==> src/rtl/serial_link_pkg.sv <==
// Shared definitions for the single-wire serial link (transmitter and receiver).
package serial_link_pkg;

  typedef enum logic [2:0] {
    ST_IDLE   = 3'd0,
    ST_START  = 3'd1,
    ST_DATA   = 3'd2,
    ST_PARITY = 3'd3,
    ST_STOP   = 3'd4
  } link_state_t;

  localparam logic IDLE_LEVEL = 1'b1;

endpackage

==> src/rtl/bit_tick_counter.sv <==
// Bit-period timer: counts 0..CLKS_PER_BIT-1 while enabled, tick marks the last cycle.
module bit_tick_counter #(
  parameter int CLKS_PER_BIT = 4
) (
  input  logic clk,
  input  logic rst,
  input  logic clear,
  input  logic enable,
  output logic tick
);

  localparam int CW = $clog2(CLKS_PER_BIT) + 1;
  localparam logic [CW-1:0] LAST = CW'(CLKS_PER_BIT - 1);

  logic [CW-1:0] cnt;

  assign tick = enable && (cnt == LAST);

  always_ff @(posedge clk) begin
    if (rst || clear) begin
      cnt <= '0;
    end else if (enable) begin
      cnt <= tick ? '0 : cnt + CW'(1);
    end
  end

endmodule

==> src/rtl/serial_frame_tx.sv <==
// Framed serial transmitter: start bit, DATA_W data bits, optional even parity, stop bit.
// state     | meaning
// ST_IDLE   | line high, ready for a word
// ST_START  | start bit (0)
// ST_DATA   | data bits in LSB_FIRST order
// ST_PARITY | even parity of the accepted word
// ST_STOP   | stop bit (1), then done pulse on return to idle
module serial_frame_tx
  import serial_link_pkg::*;
#(
  parameter int DATA_W       = 8,
  parameter int CLKS_PER_BIT = 4,
  parameter int PARITY_EN    = 1,
  parameter int LSB_FIRST    = 1
) (
  input  logic              clk,
  input  logic              rst,
  input  logic [DATA_W-1:0] tx_data,
  input  logic              tx_valid,
  output logic              tx_ready,
  output logic              sdo,
  output logic              busy,
  output logic              done
);

  localparam int BW = $clog2(DATA_W) + 1;
  localparam logic [BW-1:0] LAST_BIT = BW'(DATA_W - 1);

  link_state_t       state;
  logic [DATA_W-1:0] shreg;
  logic [BW-1:0]     bitcnt;
  logic              par;
  logic              tick;
  logic              accept;
  logic              out_bit;
  logic [DATA_W-1:0] shifted;

  assign accept  = (state == ST_IDLE) && tx_valid && tx_ready;
  assign out_bit = (LSB_FIRST != 0) ? shreg[0] : shreg[DATA_W-1];
  assign shifted = (LSB_FIRST != 0) ? (shreg >> 1) : (shreg << 1);

  bit_tick_counter #(
    .CLKS_PER_BIT(CLKS_PER_BIT)
  ) u_tick (
    .clk   (clk),
    .rst   (rst),
    .clear (accept),
    .enable(state != ST_IDLE),
    .tick  (tick)
  );

  // The outgoing bit is always taken from the same end of shreg; the register
  // shifts as each bit is launched so the next one is already in place.
  always_ff @(posedge clk) begin
    if (rst) begin
      state    <= ST_IDLE;
      sdo      <= IDLE_LEVEL;
      tx_ready <= 1'b1;
      busy     <= 1'b0;
      done     <= 1'b0;
      shreg    <= '0;
      bitcnt   <= '0;
      par      <= 1'b0;
    end else begin
      done <= 1'b0;
      unique case (state)
        ST_IDLE: begin
          if (accept) begin
            shreg    <= tx_data;
            par      <= ^tx_data;
            bitcnt   <= '0;
            state    <= ST_START;
            sdo      <= 1'b0;
            tx_ready <= 1'b0;
            busy     <= 1'b1;
          end
        end
        ST_START: begin
          if (tick) begin
            state <= ST_DATA;
            sdo   <= out_bit;
            shreg <= shifted;
          end
        end
        ST_DATA: begin
          if (tick) begin
            if (bitcnt == LAST_BIT) begin
              if (PARITY_EN != 0) begin
                state <= ST_PARITY;
                sdo   <= par;
              end else begin
                state <= ST_STOP;
                sdo   <= 1'b1;
              end
            end else begin
              bitcnt <= bitcnt + BW'(1);
              sdo    <= out_bit;
              shreg  <= shifted;
            end
          end
        end
        ST_PARITY: begin
          if (tick) begin
            state <= ST_STOP;
            sdo   <= 1'b1;
          end
        end
        ST_STOP: begin
          if (tick) begin
            state    <= ST_IDLE;
            sdo      <= IDLE_LEVEL;
            tx_ready <= 1'b1;
            busy     <= 1'b0;
            done     <= 1'b1;
          end
        end
        default: begin
          state    <= ST_IDLE;
          sdo      <= IDLE_LEVEL;
          tx_ready <= 1'b1;
          busy     <= 1'b0;
        end
      endcase
    end
  end

endmodule

==> config.mk <==
export PLATFORM = asap7
export DESIGN_NAME = serial_frame_tx
export DESIGN_NICKNAME = d
export VERILOG_FILES = /design/src/rtl/serial_link_pkg.sv /design/src/rtl/bit_tick_counter.sv /design/src/rtl/serial_frame_tx.sv
export SDC_FILE = /design/constraint.sdc
export NUM_CORES = 1
export LEC_CHECK = 0
export BUFFER_PORTS_ARGS = -buffer_cell BUFx3_ASAP7_75t_R
export CORE_ASPECT_RATIO = 1.25
export CORE_MARGIN = 1
export CORE_UTILIZATION = 35
export CORNER = TC
export DETAILED_ROUTE_END_ITERATION = 8
export GPL_TIMING_DRIVEN = 1
export SLEW_MARGIN = 20
export SYNTH_ARGS = -nofsm -noshare
export SYNTH_HDL_FRONTEND = slang
export SYNTH_SLANG_ARGS = --single-unit
==> constraint.sdc <==
# times in ps, capacitances in fF
create_clock -name clk -period 315 [get_ports clk]
set_clock_uncertainty 5 [all_clocks]
set_input_delay 94.5 -clock clk [delete_from_list [all_inputs] [get_ports clk]]
set_output_delay 94.5 -clock clk [all_outputs]
set_load 2 [all_outputs]
### Yosys cells after proc, flatten, opt, wreduce, memory -nomap -nowiden

Index checks and enable logic that the tools add are counted.

* bitwise operators: 2
* equal/unequal tests: 14
* $add $sub $neg: 2
* multiplexer cells: 28
* reductions and logical operators: 18

Operators with widths (count)
* 8-bit two-way mux: 4
* 8-bit one-hot mux with 3 select lines: 1
* 3-bit two-way mux: 7
* 3-bit one-hot mux with 5 select lines: 1
* 4-bit two-way mux: 3
* 2-bit by 1-bit inequality test with 1-bit output (second input constant): 6
* 3-bit by 2-bit equality test with 1-bit output (second input constant): 3
* 1-bit two-way mux: 8
* 4-bit one-hot mux with 2 select lines: 1
* 4-bit AND reduction: 2
* 8-bit parity: 1
* 1-bit one-hot mux with 3 select lines: 2
* 6-bit AND reduction: 1
* 3-bit nonzero test: 2
* 5-bit AND reduction: 1
* 4-bit by 1-bit adder with 4-bit output (second input constant): 1
* 4-bit by 3-bit equality test with 1-bit output (second input constant): 1
* 2-bit inequality test (second input constant): 2
* 1-bit one-hot mux with 4 select lines: 1
* 2-bit OR reduction: 2
* 3-bit by 1-bit adder with 3-bit output (second input constant): 1
* 3-bit by 1-bit equality test with 1-bit output (second input constant): 1
* 3-bit equality test (second input constant): 1
* 1-bit logical AND: 3
* other kinds (7): 8

* register bits after elaboration: 23
* word-level logic and storage cells: 73
* output and inout bits: 4

### Longest topological paths before layout

* word-level depth: 5
* depth in mapped cells: 8
* mapped depth without buffers: 5

### Modules after synthesis

From an unflattened synthesis, not the netlist that was laid out.

* cell total of the unflattened synthesis: 150
* area total of the unflattened synthesis: 19.989 sq um

Modules (own cells, without submodules)
* serial_frame_tx: cells each 137, sequential area each 5.832 sq um, instances 1, area each 18.181 sq um
* bit_tick_counter: cells each 13, sequential area each 0.875 sq um, instances 1, area each 1.808 sq um

### Worst setup path before layout

No wires, ideal clock.

* path type: reg-to-reg
* start: register state[1]
* end: register shreg[6]
* stages on the path, launching flop included: 9
* data arrival time: 258.5 ps
* period minus slack after synthesis: 283.6 ps
* path buffers: 3
* setup slack: 31.4 ps
* path through: DFFHQNx1 > BUFx6f > XNOR2x1 > OR5x1 > AO221x1 > BUFx6f > BUFx12f > NAND2x1 > OA211x2

* longest elaborated chain between the ends: 5
* elaborated cells between the ends (all ways): 14

RTL lines
* start: declaration: RTL line serial_frame_tx.sv:29 `link_state_t state;`
* start signal: assignment: RTL line serial_frame_tx.sv:56 `state <= ST_IDLE;`
* start signal: assignment: RTL line serial_frame_tx.sv:72 `state <= ST_START;`
* start signal: assignment: RTL line serial_frame_tx.sv:80 `state <= ST_DATA;`
* 3-bit logical NOT: RTL line serial_frame_tx.sv:38, serial_frame_tx.sv:66
* 1-bit logical AND (2 in a row): RTL line serial_frame_tx.sv:38 `assign accept = (state == ST_IDLE) && tx_valid && tx_ready;`
* 2-bit by 1-bit inequality test with 1-bit output (no source line)
* 5-bit AND reduction (no source line)
* end signal: assignment: RTL line serial_frame_tx.sv:69 `shreg <= tx_data;`
* end signal: assignment: RTL line serial_frame_tx.sv:82 `shreg <= shifted;`
* end signal: assignment: RTL line serial_frame_tx.sv:98 `shreg <= shifted;`
* end: declaration: RTL line serial_frame_tx.sv:30 `logic [DATA_W-1:0] shreg;`

Several ways; a longest one is shown, not always the timed one.
A chain may end at the register's enable or synchronous reset.

### Final worst setup path

* start: register state[1]
* end: register shreg[2]

The elaborated chain is that of the path after synthesis.

==> results.ini <==
[finish]
seqCellArea_sq_um = 6.71
multiInputGateArea_sq_um = 11.1
fin_nets = 183
antenna_cells = 0
post-route-util_pct = 41.8
syn2layout_area_growth_pct = 15.2
nFillCells = 273
layout-drive-gt1-share_pct = 37.4

[synth]
seq_area_frac_synth_pct = 34.4
synth_top_area_share_pct = 34.4
syn_nets = 164
synth-seq-cells = 23
synth-compound-area-share_pct = 19.9
synth_cell_types = 27
synth-simple-area-share_pct = 27.1
netlist_area_sq_um = 19.5
avgSynthCellArea_sq_um = 0.128
synth_area_leaders = DFFHQNx1, OA211x2, NAND2x1
synth_comb_area_leader = simple AND/OR/NAND/NOR gates
ys_warn_count = 1
yosysTopAreaCell = DFFHQNx1
synthAdderAreaFrac_pct = 0
syn_inst = 153
synthXorXnorAreaFrac_pct = 9.94

[sta]
fmax_mhz = 3290
rsz0062_at_grt = no
finalCriticalPeriod_ps = 304
slew_violations = 0
tightest_slew_ps = 70.5
hold_viol = 0
period_share_pct = 96.6
max_slew_margin_pct = 78.0
setup_viol_count_final = 0
final.setup.tns_ps = 0
whs_ps = 55.0

[worst_setup_path]
worstSetupPathType = flop to flop
cp.arrival_ps = 336
required_ps = 347
r2r.worst_path.cells = 6
cp_num_buf_inv = 1
slowest_delay_ps = 85
cp_num_cells = 6
critPathMaxFanout = 16
crit_slowest_cell = DFFHQNx1
crit_path_end_kind = flop
start_kind = flop
path_cells = XNOR2x1 -> OR5x1 -> AO221x1 -> BUFx3 -> NAND2x1 -> OA211x2
critPathTopFamily = flip-flops

[power_and_ir_drop]
clkPwrFrac_pct = 16.9
seqPwrFrac_pct = 48.8
power.total_w = 0.000227
pwr_density_cell_nw_per_um2 = 10100
p_switching_w = 0.0000700
vdd.ir_drop.worst_v = 0.00212
p_int_w = 0.000157
leakagePower_nw = 18.8
pwr-share-comb_pct = 34.3
switching_share_pct = 30.9

[clock_tree]
cts.repair.resized = 0
numCtsBuffers = 3
postCtsHoldBufs = 0
cts_sinks = 23
cts.htree.levels = 1
clk_latency_ps = 48
cts_tree = done
cts_max_path_buffers = 2
clk_pin_slew_ps = 38
postCtsSetupBuffers = 0
clockRootBuffer = BUFx2

[grt]
grt_overflow = 0
grt_pass1_vias = 1306
grt_max_degree = 17
grt_pass1_wl_microns = 551
grt_usage_pct = 4.53

[route]
totalWireLength_microns = 317
postRouteAntennaNets = 0
viasPerCell = 5.65
m2Wirelength_microns = 127
wl_m3_microns = 162
drt-pass1-iter-count = 2
via_count = 1306
drc = 0
wl_per_cell_microns = 1.37
drt_iter0_markers = 25
route.m4.wl_microns = 21

[min_path]
whs_path_depth = 2
min_path_type = input port to flop

[outcome]
outcome = finished, final reports clean

[placement]
hpwl_microns = 261
io_buffers = 14
gp_congestion = 0.501

[floorplanning]
coreArea_sq_um = 53.8
initial_core_util_pct = 36.3
die_y_microns = 10.3
dieArea_sq_um = 89.8
die_w_microns = 8.68
num_io_pins = 15
row_count = 30

[run]
cap_violations = 0

[per-stage QoR]
step                setup WS (ps)  instances  instance area (sq um)
CTS                          12.3        231                   22.5
global route                 2.41        231                   22.5
global placement             21.8        227                   22.2
floorplan                    31.4        153                   19.5
detailed placement           16.3        227                   22.2
finish                       10.7        231                   22.5
[cell usage in the layout (no fill, tap or decap)]
cell type  count
OR3x1          6
OA21x2         4
XNOR2x2        9
OR5x2          1
BUFx2          4
AND2x2         6
AO21x1        11
NAND2x1       17
OR4x1          3
AO221x1        2
OR5x1          1
XNOR2x1        1
AND3x1         6
BUFx3         22
OR4x2          1
AND5x1         2
DFFHQNx1      23
XOR2x2         2
AO32x1         1
OAI21x1        1
INVx1         16
OR2x2          1
NOR2x1        14
OA211x2       14
AOI21x1        3
[worst paths after layout]
| kind | slack, ps | endpoint | startpoint |
|---|---|---|---|
| worst max register to register | 11 | shreg[2]$_SDFFE_PP0P_ | state[1]$_SDFFE_PP0P_ |
| worst max-delay path | 11 | shreg[2]$_SDFFE_PP0P_ | state[1]$_SDFFE_PP0P_ |
| worst min-delay path | 55 | state[2]$_SDFFE_PP0P_ | rst |
| worst min register to register | 64 | sdo$_SDFFE_PP1P_ | sdo$_SDFFE_PP1P_ |
[routing by layer]
metal / up-vias / share of wire, % / GRT usage, %
M6: 0 / 0 / 0
M3: 51 / 51 / 9.59
M1: 556 / - / -
M4: 9 / 6.6 / 1.45
M7: - / 0 / 0
M5: 0 / 1.9 / 1.31
M2: 690 / 40 / 9.57
[power groups by stage]
stage	Combinational [W]	Clock (W)	Sequential, W
finish	0.0000778	0.0000382	0.000110
CTS	0.0000781	0.0000392	0.000111
global route	0.0000822	0.0000412	0.000111
floorplan	0.0000737	0	0.000112
detailed placement	0.0000780	0	0.000114
global placement	0.0000768	0	0.000114
[registers in the layout, indices dropped and copies added, names as in the netlist]
register    count
shreg           8
bitcnt          4
state           3
u_tick.cnt      3
busy            1
done            1
par             1
sdo             1
tx_ready        1
[Yosys cell counts]
| master | number |
|---|---|
| BUFx3 | 1 |
| BUFx6f | 3 |
| AO21x1 | 11 |
| OR2x2 | 1 |
| AND2x2 | 6 |
| OR4x2 | 1 |
| OA211x2 | 14 |
| OR5x2 | 1 |
| BUFx12f | 1 |
| OR3x1 | 6 |
| XNOR2x1 | 1 |
| BUFx2 | 3 |
| OR4x1 | 3 |
| OAI21x1 | 1 |
| INVx1 | 16 |
| NAND2x1 | 17 |
| AO32x1 | 1 |
| AO221x1 | 2 |
| OR5x1 | 1 |
| AND3x1 | 6 |
| NOR2x1 | 14 |
| DFFHQNx1 | 23 |
| AND5x1 | 2 |
| OA21x2 | 4 |
| XOR2x2 | 2 |
| XNOR2x2 | 9 |
| AOI21x1 | 3 |
[cell type report]
class,instances,share of cell area [%]
Inverter,16,3.11
Multi-Input combinational cell,106,49.4
Sequential cell,23,29.9
Timing Repair Buffer,22,8.57
Tap cell,60,7.79
Clock buffer,4,1.30
[cell families after synthesis]
logic type | Yosys count
xor+xnor | 12
flops | 23
buf+inv | 24
compound gates | 36
simple gates | 58
[worst reg2reg max path: stages (launching register included)]
cell and delay [ps]:
DFFHQNx1 85, XNOR2x1 33, OR5x1 55, AO221x1 34, BUFx3 32, NAND2x1 21
OA211x2 28
Note: power is estimated with default switching activity, not from simulation.
